## config.mk

```make
export PLATFORM = asap7
export DESIGN_NAME = ex_operand_stage_flat
export DESIGN_NICKNAME = d
export VERILOG_FILES = /design/src/rtl/ex_operand_stage_pkg.sv /design/src/rtl/ex_operand_stage_if.sv /design/src/rtl/ex_operand_stage_fwd_mux.sv /design/src/rtl/ex_operand_stage.sv /design/src/flat_wrapper.sv
export SDC_FILE = /design/constraint.sdc
export NUM_CORES = 1
export LEC_CHECK = 0
export ABC_AREA = 1
export BUFFER_PORTS_ARGS = -buffer_cell BUFx2_ASAP7_75t_R
export CORE_MARGIN = 1.5
export CORE_UTILIZATION = 38
export CORNER = TC
export CTS_BUF_LIST = BUFx2_ASAP7_75t_R BUFx4_ASAP7_75t_R BUFx8_ASAP7_75t_R
export CTS_CLUSTER_DIAMETER = 8
export DETAILED_ROUTE_END_ITERATION = 10
export PLACE_DENSITY = 0.69
export SLEW_MARGIN = 10
export SYNTH_ARGS = -nofsm -noshare
export SYNTH_HDL_FRONTEND = slang
export SYNTH_SLANG_ARGS = --single-unit
export TNS_END_PERCENT = 10
```

## constraint.sdc

```tcl
# times in ps, capacitances in fF
create_clock -name clk -period 300 [get_ports clk]
set_clock_uncertainty 5 [all_clocks]
set_input_delay 60 -clock clk [delete_from_list [all_inputs] [get_ports clk]]
set_output_delay 60 -clock clk [all_outputs]
set_load 2 [all_outputs]
```

## src/rtl/ex_operand_stage_pkg.sv

```systemverilog
// ex_operand_stage_pkg
//   Shared definitions for the ID/EX operand stage: ALU function codes,
//   the function code loaded by a pipeline bubble, and the hard-wired
//   zero register number.
package ex_operand_stage_pkg;

  // Encodings are shared with the ALU.
  typedef enum logic [2:0] {
    ALU_AND  = 3'd0,
    ALU_OR   = 3'd1,
    ALU_ADD  = 3'd2,
    ALU_SUB  = 3'd3,
    ALU_SLLV = 3'd4,
    ALU_SRLV = 3'd5,
    ALU_SLT  = 3'd6,
    ALU_NOP  = 3'd7
  } alu_f_e;

  // A bubble presents AND so that the idle ALU output is deterministic.
  localparam alu_f_e BUBBLE_F = ALU_AND;

  localparam logic [4:0] REG_ZERO = 5'd0;

endpackage

```

## src/rtl/ex_operand_stage_if.sv

```systemverilog
// ex_operand_stage_if
//   Bundles every signal of the ID/EX operand stage except clock and reset.
//   master : upstream side (ID decode, MEM/WB writeback, pipeline control)
//            drives the instruction and forwarding sources.
//   slave  : the operand stage itself, driving ALU operands, registered
//            EX control bits, the ID stall and the bubble counter.
interface ex_operand_stage_if #(
  parameter int unsigned DW   = 32,
  parameter int unsigned AW   = 5,
  parameter int unsigned CNTW = 16
) ();

  // ID-stage instruction
  logic          id_valid;
  logic [AW-1:0] id_rs;
  logic [AW-1:0] id_rt;
  logic [AW-1:0] id_rd;
  logic [DW-1:0] id_rs_data;
  logic [DW-1:0] id_rt_data;
  logic [DW-1:0] id_imm;
  logic [2:0]    id_alu_f;
  logic          id_alusrc;
  logic          id_regdst;
  logic          id_uses_rt;
  logic          id_regwrite;
  logic          id_memtoreg;
  logic          id_memwrite;

  // Pipeline control
  logic          ex_stall;
  logic          ex_flush;

  // Forwarding sources
  logic          mem_regwrite;
  logic [AW-1:0] mem_waddr;
  logic [DW-1:0] mem_result;
  logic          wb_regwrite;
  logic [AW-1:0] wb_waddr;
  logic [DW-1:0] wb_result;

  // EX-side outputs
  logic [DW-1:0]   srcA;
  logic [DW-1:0]   srcB;
  logic [2:0]      alu_f;
  logic [DW-1:0]   ex_wdata;
  logic [AW-1:0]   ex_waddr;
  logic            ex_valid;
  logic            ex_regwrite;
  logic            ex_memtoreg;
  logic            ex_memwrite;
  logic            stall_id;
  logic [CNTW-1:0] bubble_cnt;

  modport master (
    output id_valid, id_rs, id_rt, id_rd, id_rs_data, id_rt_data, id_imm,
           id_alu_f, id_alusrc, id_regdst, id_uses_rt,
           id_regwrite, id_memtoreg, id_memwrite,
           ex_stall, ex_flush,
           mem_regwrite, mem_waddr, mem_result,
           wb_regwrite, wb_waddr, wb_result,
    input  srcA, srcB, alu_f, ex_wdata, ex_waddr,
           ex_valid, ex_regwrite, ex_memtoreg, ex_memwrite,
           stall_id, bubble_cnt
  );

  modport slave (
    input  id_valid, id_rs, id_rt, id_rd, id_rs_data, id_rt_data, id_imm,
           id_alu_f, id_alusrc, id_regdst, id_uses_rt,
           id_regwrite, id_memtoreg, id_memwrite,
           ex_stall, ex_flush,
           mem_regwrite, mem_waddr, mem_result,
           wb_regwrite, wb_waddr, wb_result,
    output srcA, srcB, alu_f, ex_wdata, ex_waddr,
           ex_valid, ex_regwrite, ex_memtoreg, ex_memwrite,
           stall_id, bubble_cnt
  );

endinterface

```

## src/rtl/ex_operand_stage_fwd_mux.sv

```systemverilog
// ex_fwd_mux
//   Combinational forwarding selector for one EX source operand.
//   Priority: MEM result, then WB result, then the captured register data.
//   Register 0 is never forwarded.
//   Ports:
//     mem_regwrite_i/mem_waddr_i/mem_result_i : MEM-stage write
//     wb_regwrite_i/wb_waddr_i/wb_result_i    : WB-stage write
//     src_addr_i                              : register number read in EX
//     reg_data_i                              : register data captured at ID
//     fwd_o                                   : forwarded operand
module ex_fwd_mux
  import ex_operand_stage_pkg::*;
#(
  parameter int unsigned DW = 32,
  parameter int unsigned AW = 5
) (
  input  logic          mem_regwrite_i,
  input  logic [AW-1:0] mem_waddr_i,
  input  logic [DW-1:0] mem_result_i,
  input  logic          wb_regwrite_i,
  input  logic [AW-1:0] wb_waddr_i,
  input  logic [DW-1:0] wb_result_i,
  input  logic [AW-1:0] src_addr_i,
  input  logic [DW-1:0] reg_data_i,
  output logic [DW-1:0] fwd_o
);

  localparam logic [AW-1:0] ZERO_ADDR = AW'(REG_ZERO);

  logic mem_hit;
  logic wb_hit;

  assign mem_hit = mem_regwrite_i && (mem_waddr_i != ZERO_ADDR) && (mem_waddr_i == src_addr_i);
  assign wb_hit  = wb_regwrite_i  && (wb_waddr_i  != ZERO_ADDR) && (wb_waddr_i  == src_addr_i);

  always_comb begin
    fwd_o = reg_data_i;
    if (mem_hit) begin
      fwd_o = mem_result_i;
    end else if (wb_hit) begin
      fwd_o = wb_result_i;
    end
  end

endmodule

```

## src/rtl/ex_operand_stage.sv

```systemverilog
// ex_operand_stage
//   ID/EX pipeline register with EX-side operand forwarding and load-use
//   hazard detection. Outputs feed the ALU combinationally.
//   Ports:
//     clk   : rising-edge clock
//     rst_n : asynchronous active-low reset
//     bus   : ex_operand_stage_if slave modport
//             in : ID instruction fields, ex_stall/ex_flush, MEM/WB writes
//             out: srcA/srcB/alu_f, ex_wdata/ex_waddr, ex_* control bits,
//                  stall_id, bubble_cnt
module ex_operand_stage
  import ex_operand_stage_pkg::*;
#(
  parameter int unsigned DW   = 32,
  parameter int unsigned AW   = 5,
  parameter int unsigned CNTW = 16
) (
  input logic                clk,
  input logic                rst_n,
  ex_operand_stage_if.slave  bus
);

  localparam logic [AW-1:0] ZERO_ADDR = AW'(REG_ZERO);

  typedef struct packed {
    logic          valid;
    logic          regwrite;
    logic          memtoreg;
    logic          memwrite;
    logic [AW-1:0] waddr;
    logic [AW-1:0] rs;
    logic [AW-1:0] rt;
    logic [DW-1:0] rs_data;
    logic [DW-1:0] rt_data;
    logic [DW-1:0] imm;
    logic          alusrc;
    alu_f_e        alu_f;
  } ex_reg_t;

  ex_reg_t         ex_q;
  ex_reg_t         ex_d;
  logic [CNTW-1:0] bubble_cnt_q;
  logic [CNTW-1:0] bubble_cnt_d;

  logic          load_in_ex;
  logic          hazard;
  logic [DW-1:0] fwd_a;
  logic [DW-1:0] fwd_b;

  // A load in EX whose destination is read by the ID instruction.
  assign load_in_ex = ex_q.valid && ex_q.memtoreg && (ex_q.waddr != ZERO_ADDR);
  assign hazard     = load_in_ex && bus.id_valid &&
                      ((ex_q.waddr == bus.id_rs) ||
                       (bus.id_uses_rt && (ex_q.waddr == bus.id_rt)));

  assign bus.stall_id = bus.ex_stall || (hazard && !bus.ex_flush);

  always_comb begin
    ex_d = ex_q;
    if (bus.ex_stall) begin
      ex_d = ex_q;
    end else if (bus.ex_flush || hazard) begin
      // Bubble: only the fields that can cause side effects are cleared;
      // operand fields keep their old contents.
      ex_d.valid    = 1'b0;
      ex_d.regwrite = 1'b0;
      ex_d.memtoreg = 1'b0;
      ex_d.memwrite = 1'b0;
      ex_d.waddr    = '0;
      ex_d.alu_f    = BUBBLE_F;
    end else begin
      ex_d.valid    = bus.id_valid;
      ex_d.regwrite = bus.id_valid && bus.id_regwrite;
      ex_d.memtoreg = bus.id_valid && bus.id_memtoreg;
      ex_d.memwrite = bus.id_valid && bus.id_memwrite;
      ex_d.waddr    = bus.id_regdst ? bus.id_rd : bus.id_rt;
      ex_d.rs       = bus.id_rs;
      ex_d.rt       = bus.id_rt;
      ex_d.rs_data  = bus.id_rs_data;
      ex_d.rt_data  = bus.id_rt_data;
      ex_d.imm      = bus.id_imm;
      ex_d.alusrc   = bus.id_alusrc;
      ex_d.alu_f    = alu_f_e'(bus.id_alu_f);
    end
  end

  // Only hazard bubbles are counted; a flush takes precedence and is not.
  always_comb begin
    bubble_cnt_d = bubble_cnt_q;
    if (!bus.ex_stall && !bus.ex_flush && hazard && (bubble_cnt_q != '1)) begin
      bubble_cnt_d = bubble_cnt_q + CNTW'(1);
    end
  end

  always_ff @(posedge clk or negedge rst_n) begin
    if (!rst_n) begin
      ex_q         <= '0;
      ex_q.alu_f   <= BUBBLE_F;
      bubble_cnt_q <= '0;
    end else begin
      ex_q         <= ex_d;
      bubble_cnt_q <= bubble_cnt_d;
    end
  end

  ex_fwd_mux #(.DW(DW), .AW(AW)) u_fwd_a (
    .mem_regwrite_i (bus.mem_regwrite),
    .mem_waddr_i    (bus.mem_waddr),
    .mem_result_i   (bus.mem_result),
    .wb_regwrite_i  (bus.wb_regwrite),
    .wb_waddr_i     (bus.wb_waddr),
    .wb_result_i    (bus.wb_result),
    .src_addr_i     (ex_q.rs),
    .reg_data_i     (ex_q.rs_data),
    .fwd_o          (fwd_a)
  );

  ex_fwd_mux #(.DW(DW), .AW(AW)) u_fwd_b (
    .mem_regwrite_i (bus.mem_regwrite),
    .mem_waddr_i    (bus.mem_waddr),
    .mem_result_i   (bus.mem_result),
    .wb_regwrite_i  (bus.wb_regwrite),
    .wb_waddr_i     (bus.wb_waddr),
    .wb_result_i    (bus.wb_result),
    .src_addr_i     (ex_q.rt),
    .reg_data_i     (ex_q.rt_data),
    .fwd_o          (fwd_b)
  );

  assign bus.srcA        = fwd_a;
  assign bus.srcB        = ex_q.alusrc ? ex_q.imm : fwd_b;
  assign bus.ex_wdata    = fwd_b;
  assign bus.alu_f       = ex_q.alu_f;
  assign bus.ex_waddr    = ex_q.waddr;
  assign bus.ex_valid    = ex_q.valid;
  assign bus.ex_regwrite = ex_q.regwrite;
  assign bus.ex_memtoreg = ex_q.memtoreg;
  assign bus.ex_memwrite = ex_q.memwrite;
  assign bus.bubble_cnt  = bubble_cnt_q;

endmodule

```

## src/flat_wrapper.sv

```systemverilog
// flat-port wrapper written by rule: the top's interface ports become plain ports
module ex_operand_stage_flat import ex_operand_stage_pkg::*;
#(
  parameter int unsigned DW   = 32,
  parameter int unsigned AW   = 5,
  parameter int unsigned CNTW = 16
)
  (clk, rst_n, bus_id_valid, bus_id_rs, bus_id_rt, bus_id_rd, bus_id_rs_data, bus_id_rt_data, bus_id_imm, bus_id_alu_f, bus_id_alusrc, bus_id_regdst, bus_id_uses_rt, bus_id_regwrite, bus_id_memtoreg, bus_id_memwrite, bus_ex_stall, bus_ex_flush, bus_mem_regwrite, bus_mem_waddr, bus_mem_result, bus_wb_regwrite, bus_wb_waddr, bus_wb_result, bus_srcA, bus_srcB, bus_alu_f, bus_ex_wdata, bus_ex_waddr, bus_ex_valid, bus_ex_regwrite, bus_ex_memtoreg, bus_ex_memwrite, bus_stall_id, bus_bubble_cnt);
  ex_operand_stage_if #(.DW(DW), .AW(AW), .CNTW(CNTW)) bus_i ();
  input logic clk;
  input logic rst_n;
  input wire logic [$bits(bus_i.id_valid)-1:0] bus_id_valid;
  input wire logic [$bits(bus_i.id_rs)-1:0] bus_id_rs;
  input wire logic [$bits(bus_i.id_rt)-1:0] bus_id_rt;
  input wire logic [$bits(bus_i.id_rd)-1:0] bus_id_rd;
  input wire logic [$bits(bus_i.id_rs_data)-1:0] bus_id_rs_data;
  input wire logic [$bits(bus_i.id_rt_data)-1:0] bus_id_rt_data;
  input wire logic [$bits(bus_i.id_imm)-1:0] bus_id_imm;
  input wire logic [$bits(bus_i.id_alu_f)-1:0] bus_id_alu_f;
  input wire logic [$bits(bus_i.id_alusrc)-1:0] bus_id_alusrc;
  input wire logic [$bits(bus_i.id_regdst)-1:0] bus_id_regdst;
  input wire logic [$bits(bus_i.id_uses_rt)-1:0] bus_id_uses_rt;
  input wire logic [$bits(bus_i.id_regwrite)-1:0] bus_id_regwrite;
  input wire logic [$bits(bus_i.id_memtoreg)-1:0] bus_id_memtoreg;
  input wire logic [$bits(bus_i.id_memwrite)-1:0] bus_id_memwrite;
  input wire logic [$bits(bus_i.ex_stall)-1:0] bus_ex_stall;
  input wire logic [$bits(bus_i.ex_flush)-1:0] bus_ex_flush;
  input wire logic [$bits(bus_i.mem_regwrite)-1:0] bus_mem_regwrite;
  input wire logic [$bits(bus_i.mem_waddr)-1:0] bus_mem_waddr;
  input wire logic [$bits(bus_i.mem_result)-1:0] bus_mem_result;
  input wire logic [$bits(bus_i.wb_regwrite)-1:0] bus_wb_regwrite;
  input wire logic [$bits(bus_i.wb_waddr)-1:0] bus_wb_waddr;
  input wire logic [$bits(bus_i.wb_result)-1:0] bus_wb_result;
  output wire logic [$bits(bus_i.srcA)-1:0] bus_srcA;
  output wire logic [$bits(bus_i.srcB)-1:0] bus_srcB;
  output wire logic [$bits(bus_i.alu_f)-1:0] bus_alu_f;
  output wire logic [$bits(bus_i.ex_wdata)-1:0] bus_ex_wdata;
  output wire logic [$bits(bus_i.ex_waddr)-1:0] bus_ex_waddr;
  output wire logic [$bits(bus_i.ex_valid)-1:0] bus_ex_valid;
  output wire logic [$bits(bus_i.ex_regwrite)-1:0] bus_ex_regwrite;
  output wire logic [$bits(bus_i.ex_memtoreg)-1:0] bus_ex_memtoreg;
  output wire logic [$bits(bus_i.ex_memwrite)-1:0] bus_ex_memwrite;
  output wire logic [$bits(bus_i.stall_id)-1:0] bus_stall_id;
  output wire logic [$bits(bus_i.bubble_cnt)-1:0] bus_bubble_cnt;
  assign bus_i.id_valid = bus_id_valid;
  assign bus_i.id_rs = bus_id_rs;
  assign bus_i.id_rt = bus_id_rt;
  assign bus_i.id_rd = bus_id_rd;
  assign bus_i.id_rs_data = bus_id_rs_data;
  assign bus_i.id_rt_data = bus_id_rt_data;
  assign bus_i.id_imm = bus_id_imm;
  assign bus_i.id_alu_f = bus_id_alu_f;
  assign bus_i.id_alusrc = bus_id_alusrc;
  assign bus_i.id_regdst = bus_id_regdst;
  assign bus_i.id_uses_rt = bus_id_uses_rt;
  assign bus_i.id_regwrite = bus_id_regwrite;
  assign bus_i.id_memtoreg = bus_id_memtoreg;
  assign bus_i.id_memwrite = bus_id_memwrite;
  assign bus_i.ex_stall = bus_ex_stall;
  assign bus_i.ex_flush = bus_ex_flush;
  assign bus_i.mem_regwrite = bus_mem_regwrite;
  assign bus_i.mem_waddr = bus_mem_waddr;
  assign bus_i.mem_result = bus_mem_result;
  assign bus_i.wb_regwrite = bus_wb_regwrite;
  assign bus_i.wb_waddr = bus_wb_waddr;
  assign bus_i.wb_result = bus_wb_result;
  assign bus_srcA = bus_i.srcA;
  assign bus_srcB = bus_i.srcB;
  assign bus_alu_f = bus_i.alu_f;
  assign bus_ex_wdata = bus_i.ex_wdata;
  assign bus_ex_waddr = bus_i.ex_waddr;
  assign bus_ex_valid = bus_i.ex_valid;
  assign bus_ex_regwrite = bus_i.ex_regwrite;
  assign bus_ex_memtoreg = bus_i.ex_memtoreg;
  assign bus_ex_memwrite = bus_i.ex_memwrite;
  assign bus_stall_id = bus_i.stall_id;
  assign bus_bubble_cnt = bus_i.bubble_cnt;
  ex_operand_stage #(.DW(DW), .AW(AW), .CNTW(CNTW)) u_core (.clk(clk), .rst_n(rst_n), .bus(bus_i));
endmodule
```

==> out/results.tsv, run 1 <==
metric	value	unit
status	finished, violations left	
failed_checks	setup timing	
finalWeightedCongestion	0.582	
overflow	0	
power_leakage	176	nW
max_freq	2.19	GHz
grt_pass1_wl	6300	microns
synth_simple_gate_area_share	23.8	%
dp_hpwl	3210	microns
vias	12065	
critPathCaptureType	output pin	
remaining_drc_errors	0	
grtUsageTotal	9.80	%
finalSetupViolCount	219	
htree_levels	4	
die_h	22.5	microns
finalInstanceArea	204	sq um
async_reset_ff_share	100	%
fill_cells	1923	
synth_comb_area_leader	compound AO/OA/AOI/OAI gates	
max_slew_margin	69.6	%
ios	326	
p_per_area	8100	nW/um^2
ys_ff_latch	135	
dr.pass1.iters	4	
hold_class	in2reg	
die_x	22.5	microns
fin_ws	-157	ps
worstPathRequired	235	ps
cts_max_path_buffers	2	
period_share	152	%
slowest_delay	72	ps
initial_core_util	38.7	%
cp_num_buf_inv	2	
layout_min_cycle_time	457	ps
postSynthCellCount	1140	
synthAdderAreaFrac	0	%
clk-insertion-delay-late	82	ps
grt_max_degree	40	
synth_cell_types	30	
avgSynthCellArea	0.127	sq um
hold_viol_final	0	
r2r_start	u_core.bus.ex_waddr[4]$_DFFE_PN0N_	
drt-total-wl	4060	microns
yosys_warnings	1	
diodes	0	
regArea	51.2	sq um
viasPerCell	6.23	
startpoint_type	register	
drv_slew	0	
avgRoutedWirePerCell	2.10	microns
cts_tree	done	
synthXorXnorAreaFrac	4.00	%
ir_drop	0.00315	V
path_clk_slew	17	ps
numCtsBuffers	17	
cp_slowest_cell	DFFASRHQNx1	
tns	-15311	ps
antenna_left	0	
grt_pass1_vias	11668	
multi_input_area	80.4	sq um
drive_gt1_share	43.5	%
rsz0062_at_grt	true	
worstSetupPathType	reg2out	
die_area	506	sq um
nNetsFinal	1983	
synth_compound_area_share	25.8	%
min_from	bus_id_regwrite	
crit_start	u_core.ex_q[106]$_DFFE_PN0P_	
layout_commonest_cell	BUFx2	
drv_cap	0	
port_buffers	325	
fp-row-count	71	
placed_cell_area	186	sq um
worst_pin_slew	97.4	ps
area_delta_synth_final	41.4	%
crit_fanout	34	
clock_sinks	135	
netlist_area	144	sq um
worstPathCellList	XOR2x2 -> NAND2x1 -> OR4x1 -> NOR2x2 -> BUFx12f -> OR2x2 -> AOI21x1 -> BUFx2	
cp.arrival	392	ps
ys.flop_type	DFFASRHQNx1	
final_cell_mix	BUFx2, AOI21x1, INVx1	
yosysSeqAreaShare	35.5	%
core	373	sq um
root_buffer	BUFx4	
crit_family	simple AND/OR/NAND/NOR gates	
first_iter_violations	147	
==> tightest hold or removal path, cell delays in order <==
cell and delay [ps]:
BUFx2 15, BUFx2 17, INVx1 8, OAI21x1 8
==> final cells by class <==
type	count	area share (%)
clock buffer	19	1.54
tie	135	2.89
timing repair buffer	564	24.0
clock inverter	12	0.471
tap	142	2.03
inverter	208	4.59
sequential	135	25.1
multi-input combinational	721	39.4
==> sequential cells by signal, indices dropped and copies added, names as in the netlist <==
name	cells
u_core.ex_q	107
u_core.bus.ex_valid	1
u_core.bus.ex_waddr	5
u_core.bus.alu_f	3
u_core.bus.ex_memwrite	1
u_core.bus.ex_memtoreg	1
u_core.bus.ex_regwrite	1
u_core.bus.bubble_cnt	16
==> metal layers <==
layer,vias to the layer above,wire (microns),track usage [%]
M1,4656,-,-
M2,6491,1550,22.4
M3,728,1880,18.9
M4,190,459,3.96
M5,0,182,2.77
M6,0,0,0
M7,-,0,0
==> metrics by stage <==
step	hold WS, ps	utilization, %	total power [mW]	cells	worst slack [ps]
finish	8.12	54.8	1.65	1936	-157
global route	0.123	54.8	1.72	1936	-166
CTS	1.63	54.3	1.65	1927	-146
detailed placement	52.5	50.0	1.16	1781	-62.6
global placement	52.0	50.0	1.16	1781	-60.5
floorplan	33.8	-	0.952	1274	-14.1
==> report_power, final <==
| group | switching, mW | leakage [nW] | internal, mW |
|---|---|---|---|
| Clock | 0.220 | 5.32 | 0.217 |
| Sequential | 0.0486 | 24.4 | 0.509 |
| Combinational | 0.333 | 146 | 0.325 |
==> synthesized netlist by cell type (2+ instances only) <==
cell,number,area share (%)
BUFx3,14,0.85
AND3x1,6,0.36
NOR3x1,17,1.9
XNOR2x2,11,1.2
INVx2,11,0.44
INVx1,196,5.9
AND2x2,68,4.1
BUFx2,47,2.4
NAND2x1,53,3.2
OR2x2,32,1.9
AOI21x1,225,18
BUFx6f,5,0.51
NOR2x2,2,0.20
OAI22x1,8,0.81
AND4x1,2,0.14
BUFx4f,9,0.73
DFFASRHQNx1,135,35
OAI21x1,80,6.5
AO21x1,2,0.12
NOR2x1,175,11
OA21x2,2,0.14
XOR2x2,25,2.8
NAND3x1,8,0.89
==> worst paths after layout <==
check / to / slack [ps] / cells past startpoint
worst max-delay path: bus_srcA[17] / -157 / 8
min in group asynchronous: u_core.ex_q[23]$_DFFE_PN0P_ / 15 / 3
worst min-delay path: u_core.bus.ex_regwrite$_DFFE_PN0N_ / 8 / 4
worst max register to register: u_core.ex_q[44]$_DFFE_PN0P_ / -29 / 10
max in group asynchronous: u_core.ex_q[6]$_DFFE_PN0P_ / 186 / 4
worst min register to register: u_core.ex_q[74]$_DFFE_PN0P_ / 51 / 1
==> kinds of logic after synthesis <==
group / after synthesis
xor+xnor: 36
other cells: 1
flops: 135
simple gates: 367
buf+inv: 283
compound gates: 318
==> repair_timing <==
item                                   in CTS  in global routing
setup endpoints to repair                 227                233
gates cloned                                4                  1
pin swaps                                  26                 20
endpoints found under the hold margin     130                  3
resized for setup                          73                 48
setup buffers                               4                  7
hold buffers                              107                  3
Note: power is estimated with default switching activity, not from simulation.
==> run 2: changes to the inputs <==
CORE_UTILIZATION = 47   (was 38)
CTS_CLUSTER_DIAMETER = 50   (was 8)
PLACE_DENSITY = 0.81   (was 0.69)
==> run 2 against run 1 <==
Net effect: the run still ends with setup timing unresolved; largest cell class unchanged; largest power group unchanged; via count up 1.4%; fmax up 3.2%; clock power up 4%; register-to-register slack worse by 5 ps; first-iteration DRC count down 18%; die area down 17%; routed wire length down 1.3%; count of clock-buffer cells in the layout unchanged.
==> out/results.tsv, run 2 (synthesis results as in run 1) <==
metric	value	unit
status	finished, violations left	
failed_checks	setup timing	
worstPathRequired	235	ps
drive_gt1_share	43.4	%
largest_reg_flops	107	
crit_fanout	28	
max_slew_margin	28.8	%
die_x	20.5	microns
p_per_area	8150	nW/um^2
worstSetupPathType	reg2out	
p_comb_share	39.4	%
regMostFlops	u_core.ex_q	
p_int	1.06	mW
finalSetupViolCount	218	
drv_cap	0	
cp.arrival	378	ps
remaining_drc_errors	0	
rsz0062_at_grt	true	
fin_ws	-143	ps
cts_tree	done	
area_delta_synth_final	42.2	%
switching_share	36.7	%
numCtsBuffers	17	
p_clk_share	27.0	%
p_sw	0.615	mW
die_area	421	sq um
r2r_start	u_core.bus.ex_waddr[4]$_DFFE_PN0N_	
worstPathCellList	XOR2x2 -> AND3x4 -> NAND3x2 -> BUFx12f -> AND2x4 -> OAI21x1 -> INVx1 -> BUFx3	
htree_levels	4	
layout_min_cycle_time	443	ps
worst_pin_slew	228	ps
diodes	0	
first_iter_violations	121	
hold_class	in2reg	
ios	326	
max_freq	2.26	GHz
hold_viol_final	0	
dr.pass1.iters	5	
cts_max_path_buffers	2	
final_cell_mix	BUFx2, AOI21x1, INVx1	
port_buffers	325	
vias	12231	
cp_slowest_cell	DFFASRHQNx1	
initial_core_util	47.7	%
overflow	0	
fin_util	67.9	%
grtUsageTotal	11.3	%
period_share	148	%
clock_sinks	135	
stdcell_count	1910	
slowest_delay	72	ps
crit_start	u_core.ex_q[102]$_DFFE_PN0P_	
grt_pass1_vias	11644	
fp-row-count	64	
dp_hpwl	3060	microns
finalWeightedCongestion	0.598	
grt_max_degree	55	
drt-total-wl	4010	microns
tns	-14531	ps
avgRoutedWirePerCell	2.10	microns
ir_drop	0.00293	V
antenna_left	0	
core	302	sq um
power_leakage	180	nW
dp_cells	1755	
startpoint_type	register	
viasPerCell	6.40	
dp_slack	-58.8	ps
layout_commonest_cell	BUFx2	
root_buffer	BUFx4	
grt_pass1_wl	6150	microns
min_from	bus_ex_stall	
critPathCaptureType	output pin	
path_clk_slew	19	ps
seq_power_share	33.5	%
drv_slew	0	
nNetsFinal	1970	
die_h	20.5	microns
clk-insertion-delay-late	80	ps
run 2: cell types whose count changed in the layout (fill, tap and decap cells not counted), moves of 3 or more:
cell / before / now
NAND2x2: 20 / 24
NAND2x1: 34 / 30
BUFx6f: 42 / 29
INVx2: 15 / 11
AND2x4: 17 / 27
NOR2x1: 172 / 169
BUFx2: 375 / 351
BUFx3: 132 / 147
AND2x2: 51 / 41
BUFx12f: 13 / 19
INVx4: 2 / 5
NOR2x2: 5 / 8
run 2: routing by layer:
metal	track usage (%)	vias to the layer above	wire length [microns]
M3	22.1	909	1950
M2	25.6	6496	1360
M7	0	-	0
M1	-	4631	-
M6	0	2	0
M5	3.46	2	175
M4	3.92	191	521
run 2: area by class of cell:
class	count	area [sq um]
Clock buffer	19	3.15
Tap cell	128	3.73
Timing Repair Buffer	551	49.1
Sequential cell	135	51.2
Tie cell	135	5.90
Clock inverter	13	1.40
Multi-Input combinational cell	721	81.4
Inverter	208	9.36
Fill cell	1472	97.1
run 2: what timing repair did:
action	CTS	global route
cloned	6	3
endpoints found under the setup margin	225	227
setup buffers	3	6
hold buffers	104	1
resized for setup	83	79
hold endpoints to repair	106	3
pin swaps	14	27
run 2: metrics by stage:
stage | hold WS [ps] | power (mW) | cell area, sq um
3_5_place_dp | 52.7 | 1.16 | 185
5_1_grt | 0.321 | 1.73 | 205
2_1_floorplan | 33.8 | 0.952 | 154
6_report | 3.61 | 1.67 | 205
4_1_cts | 1.71 | 1.66 | 201
3_3_place_gp | 52.1 | 1.15 | 185
run 2: path summary, 6_finish.rpt:
check | to | slack, ps | depth (start not counted)
setup / recovery | bus_ex_wdata[20] | -143 | 8
hold / removal | u_core.bus.ex_memtoreg$_DFFE_PN0N_ | 4 | 3
setup reg to reg | u_core.ex_q[49]$_DFFE_PN0P_ | -34 | 10
hold reg to reg | u_core.ex_q[87]$_DFFE_PN0P_ | 52 | 1
max in group asynchronous | u_core.ex_q[5]$_DFFE_PN0P_ | 154 | 4
min in group asynchronous | u_core.ex_q[22]$_DFFE_PN0P_ | 8 | 3
run 2: power by group through the flow:
stage | clock, mW | sequential (mW) | combinational, mW
floorplan | 0 | 0.562 | 0.391
global placement | 0 | 0.571 | 0.582
detailed placement | 0 | 0.572 | 0.588
CTS | 0.458 | 0.561 | 0.637
global route | 0.476 | 0.564 | 0.690
finish | 0.453 | 0.561 | 0.660
run 2: worst max-delay path: cells and delay by family, from the launching register on:
| family | cells | cell delay, ps |
|---|---|---|
| and+or+nand+nor | 3 | 81 |
| DFF | 1 | 72 |
| buffers and inverters | 3 | 62 |
| xor gates and xnor gates | 1 | 41 |
| AOI/OAI and AO/OA | 1 | 18 |
==> run 3: changes to the inputs <==
--- a/config.mk
+++ b/config.mk
@@ -9,2 +9,3 @@
 export BUFFER_PORTS_ARGS = -buffer_cell BUFx2_ASAP7_75t_R
+export CAP_MARGIN = 15
 export CORE_MARGIN = 1.5
@@ -14,2 +15,3 @@
 export CTS_CLUSTER_DIAMETER = 50
+export CTS_CLUSTER_SIZE = 20
 export DETAILED_ROUTE_END_ITERATION = 10
==> constraint.sdc (replaced) <==
# times in ps, capacitances in fF
create_clock -name clk -period 300 [get_ports clk]
set_clock_uncertainty 5 [all_clocks]
set_input_delay 30 -clock clk [delete_from_list [all_inputs] [get_ports clk]]
set_output_delay 30 -clock clk [all_outputs]
set_load 2 [all_outputs]
==> run 3 against run 2 <==
Net effect: the run still ends with setup timing unresolved; non-clock buffer count increased by 238; via count increased by 13%; cell area increased by 6.6%; die area unchanged; sequential power about the same; hold slack got worse by 0.094 ps; combinational power increased by 5.9%; sequential cell count unchanged; register-to-register slack got worse by 2 ps; first-iteration DRC count increased by 68%; total power increased by 3.1%.
==> out/results.tsv, run 3 (synthesis results as in run 1) <==
metric	value	unit
htree_levels	4	
die_area	421	sq um
core	302	sq um
root_buffer	BUFx4	
clk-insertion-delay-late	81	ps
ios	326	
regMostFlops	u_core.ex_q	
first_iter_violations	203	
worstPathRequired	265	ps
failed_checks	setup timing	
initial_core_util	47.7	%
cp_slowest_cell	DFFASRHQNx1	
clock_sinks	135	
p_per_area	7890	nW/um^2
cts_tree	done	
worst_pin_slew	199	ps
numCtsBuffers	17	
layout_min_cycle_time	410	ps
final_cell_mix	BUFx2, AOI21x1, INVx1	
max_slew_margin	37.8	%
rsz0062_at_grt	true	
diodes	0	
grt_pass1_vias	13148	
wl_m2	1400	microns
finalSetupViolCount	229	
cp.arrival	375	ps
dr.pass1.iters	5	
critPathCaptureType	output pin	
die_h	20.5	microns
layout_commonest_cell	BUFx2	
ir_drop	0.00479	V
startpoint_type	register	
fp-row-count	64	
path_clk_slew	21	ps
viasPerCell	6.44	
fin_util	72.3	%
finalWeightedCongestion	0.586	
antenna_left	0	
overflow	0	
wl_m4	562	microns
grt_max_degree	38	
port_buffers	325	
fill_cells	1263	
area_delta_synth_final	51.5	%
remaining_drc_errors	0	
finalInstanceArea	219	sq um
die_x	20.5	microns
cp_num_buf_inv	4	
nNetsFinal	2208	
worstSetupPathType	reg2out	
hold_viol_final	0	
status	finished, violations left	
grt_pass1_wl	6910	microns
largest_reg_flops	107	
dp_hpwl	3060	microns
avgRoutedWirePerCell	2.16	microns
worstPathCellList	BUFx3 -> XOR2x2 -> AND3x4 -> NAND3x2 -> INVx4 -> BUFx6f -> NAND2x2 -> OAI21x1 -> AOI21x1 -> BUFx3	
placed_cell_area	182	sq um
fin_ws	-110	ps
drv_cap	0	
cts_max_path_buffers	2	
hold_class	in2reg	
crit_family	buffers and inverters	
period_share	137	%
crit_fanout	5	
slowest_delay	66	ps
drv_slew	0	
grtUsageTotal	12.6	%
drt-total-wl	4640	microns
power_leakage	187	nW
drive_gt1_share	49.5	%
critPathMostFrequentCell	BUFx3	
max_freq	2.44	GHz
m3_length	2390	microns
vias	13840	
fin_total_pwr	1.73	mW
run 3: cell count changes in the layout (fill, tap and decap cells not counted), moves of 6 or more:
cell | before | now
BUFx2 | 351 | 658
BUFx3 | 147 | 81
AND2x2 | 41 | 58
AND2x4 | 27 | 10
NAND2x1 | 30 | 44
NAND2x2 | 24 | 10
BUFx12f | 19 | 13
run 3: layer usage:
metal  part of all wire (%)  up-vias  GRT usage, %
M1                        -     5108             -
M3                       52     1151          26.9
M7                     0.15        -             0
M4                       12      288          3.86
M5                      5.8        5          4.19
M6                    0.022        2             0
M2                       30     7286          26.1
run 3: per-stage QoR:
stage | setup slack [ps] | instances | hold WS [ps] | setup TNS [ps]
floorplan | -14.1 | 1274 | 3.84 | -2168
global placement | -26.8 | 1746 | 45.6 | -2350
detailed placement | -28.8 | 1746 | 46.0 | -2928
CTS | -113 | 2132 | 0.0679 | -10998
global route | -126 | 2148 | 0.313 | -14743
finish | -110 | 2148 | 3.51 | -12173
run 3: worst paths after layout:
path                                                          from  cells after the start  slack [ps]                            to
worst max-delay path                  u_core.ex_q[104]$_DFFE_PN0P_                     10        -110                  bus_srcB[10]
worst min-delay path                                bus_id_imm[16]                      5           4   u_core.ex_q[20]$_DFFE_PN0P_
worst max register to register  u_core.bus.ex_waddr[4]$_DFFE_PN0N_                     10         -36   u_core.ex_q[96]$_DFFE_PN0P_
worst min register to register         u_core.ex_q[85]$_DFFE_PN0P_                      1          52   u_core.ex_q[85]$_DFFE_PN0P_
max in group asynchronous                                    rst_n                      4         196  u_core.ex_q[108]$_DFFE_PN0P_
min in group asynchronous                                    rst_n                      4           5   u_core.ex_q[35]$_DFFE_PN0P_
run 3: timing repair:
item / CTS / global route
setup buffers: 3 / 2
hold buffers: 351 / 5
cloned: 1 / 9
gates resized for setup: 31 / 65
endpoints found under the setup margin: 216 / 230
pin swaps: 7 / 11
endpoints found under the hold margin: 156 / 5
run 3: tightest hold or removal path, stage by stage:
cell     delay, ps
BUFx2           16
BUFx2           18
BUFx2           18
NOR2x1          11
AOI21x1          9
run 3: layout make-up:
class	instances	area, sq um	area share [%]
multi-input combinational	721	79.6	36.4
sequential	135	51.2	23.4
clock inverter	12	1.36	0.620
tap	128	3.73	1.71
clock buffer	20	3.32	1.52
tie	135	5.90	2.70
timing repair buffer	789	64.2	29.4
inverter	208	9.35	4.27
run 3: where the power goes:
part / switching [mW] / internal, mW / total [mW]
clock: 0.234 / 0.232 / 0.466
sequential: 0.0517 / 0.508 / 0.560
combinational: 0.353 / 0.346 / 0.699
total: 0.639 / 1.09 / 1.73
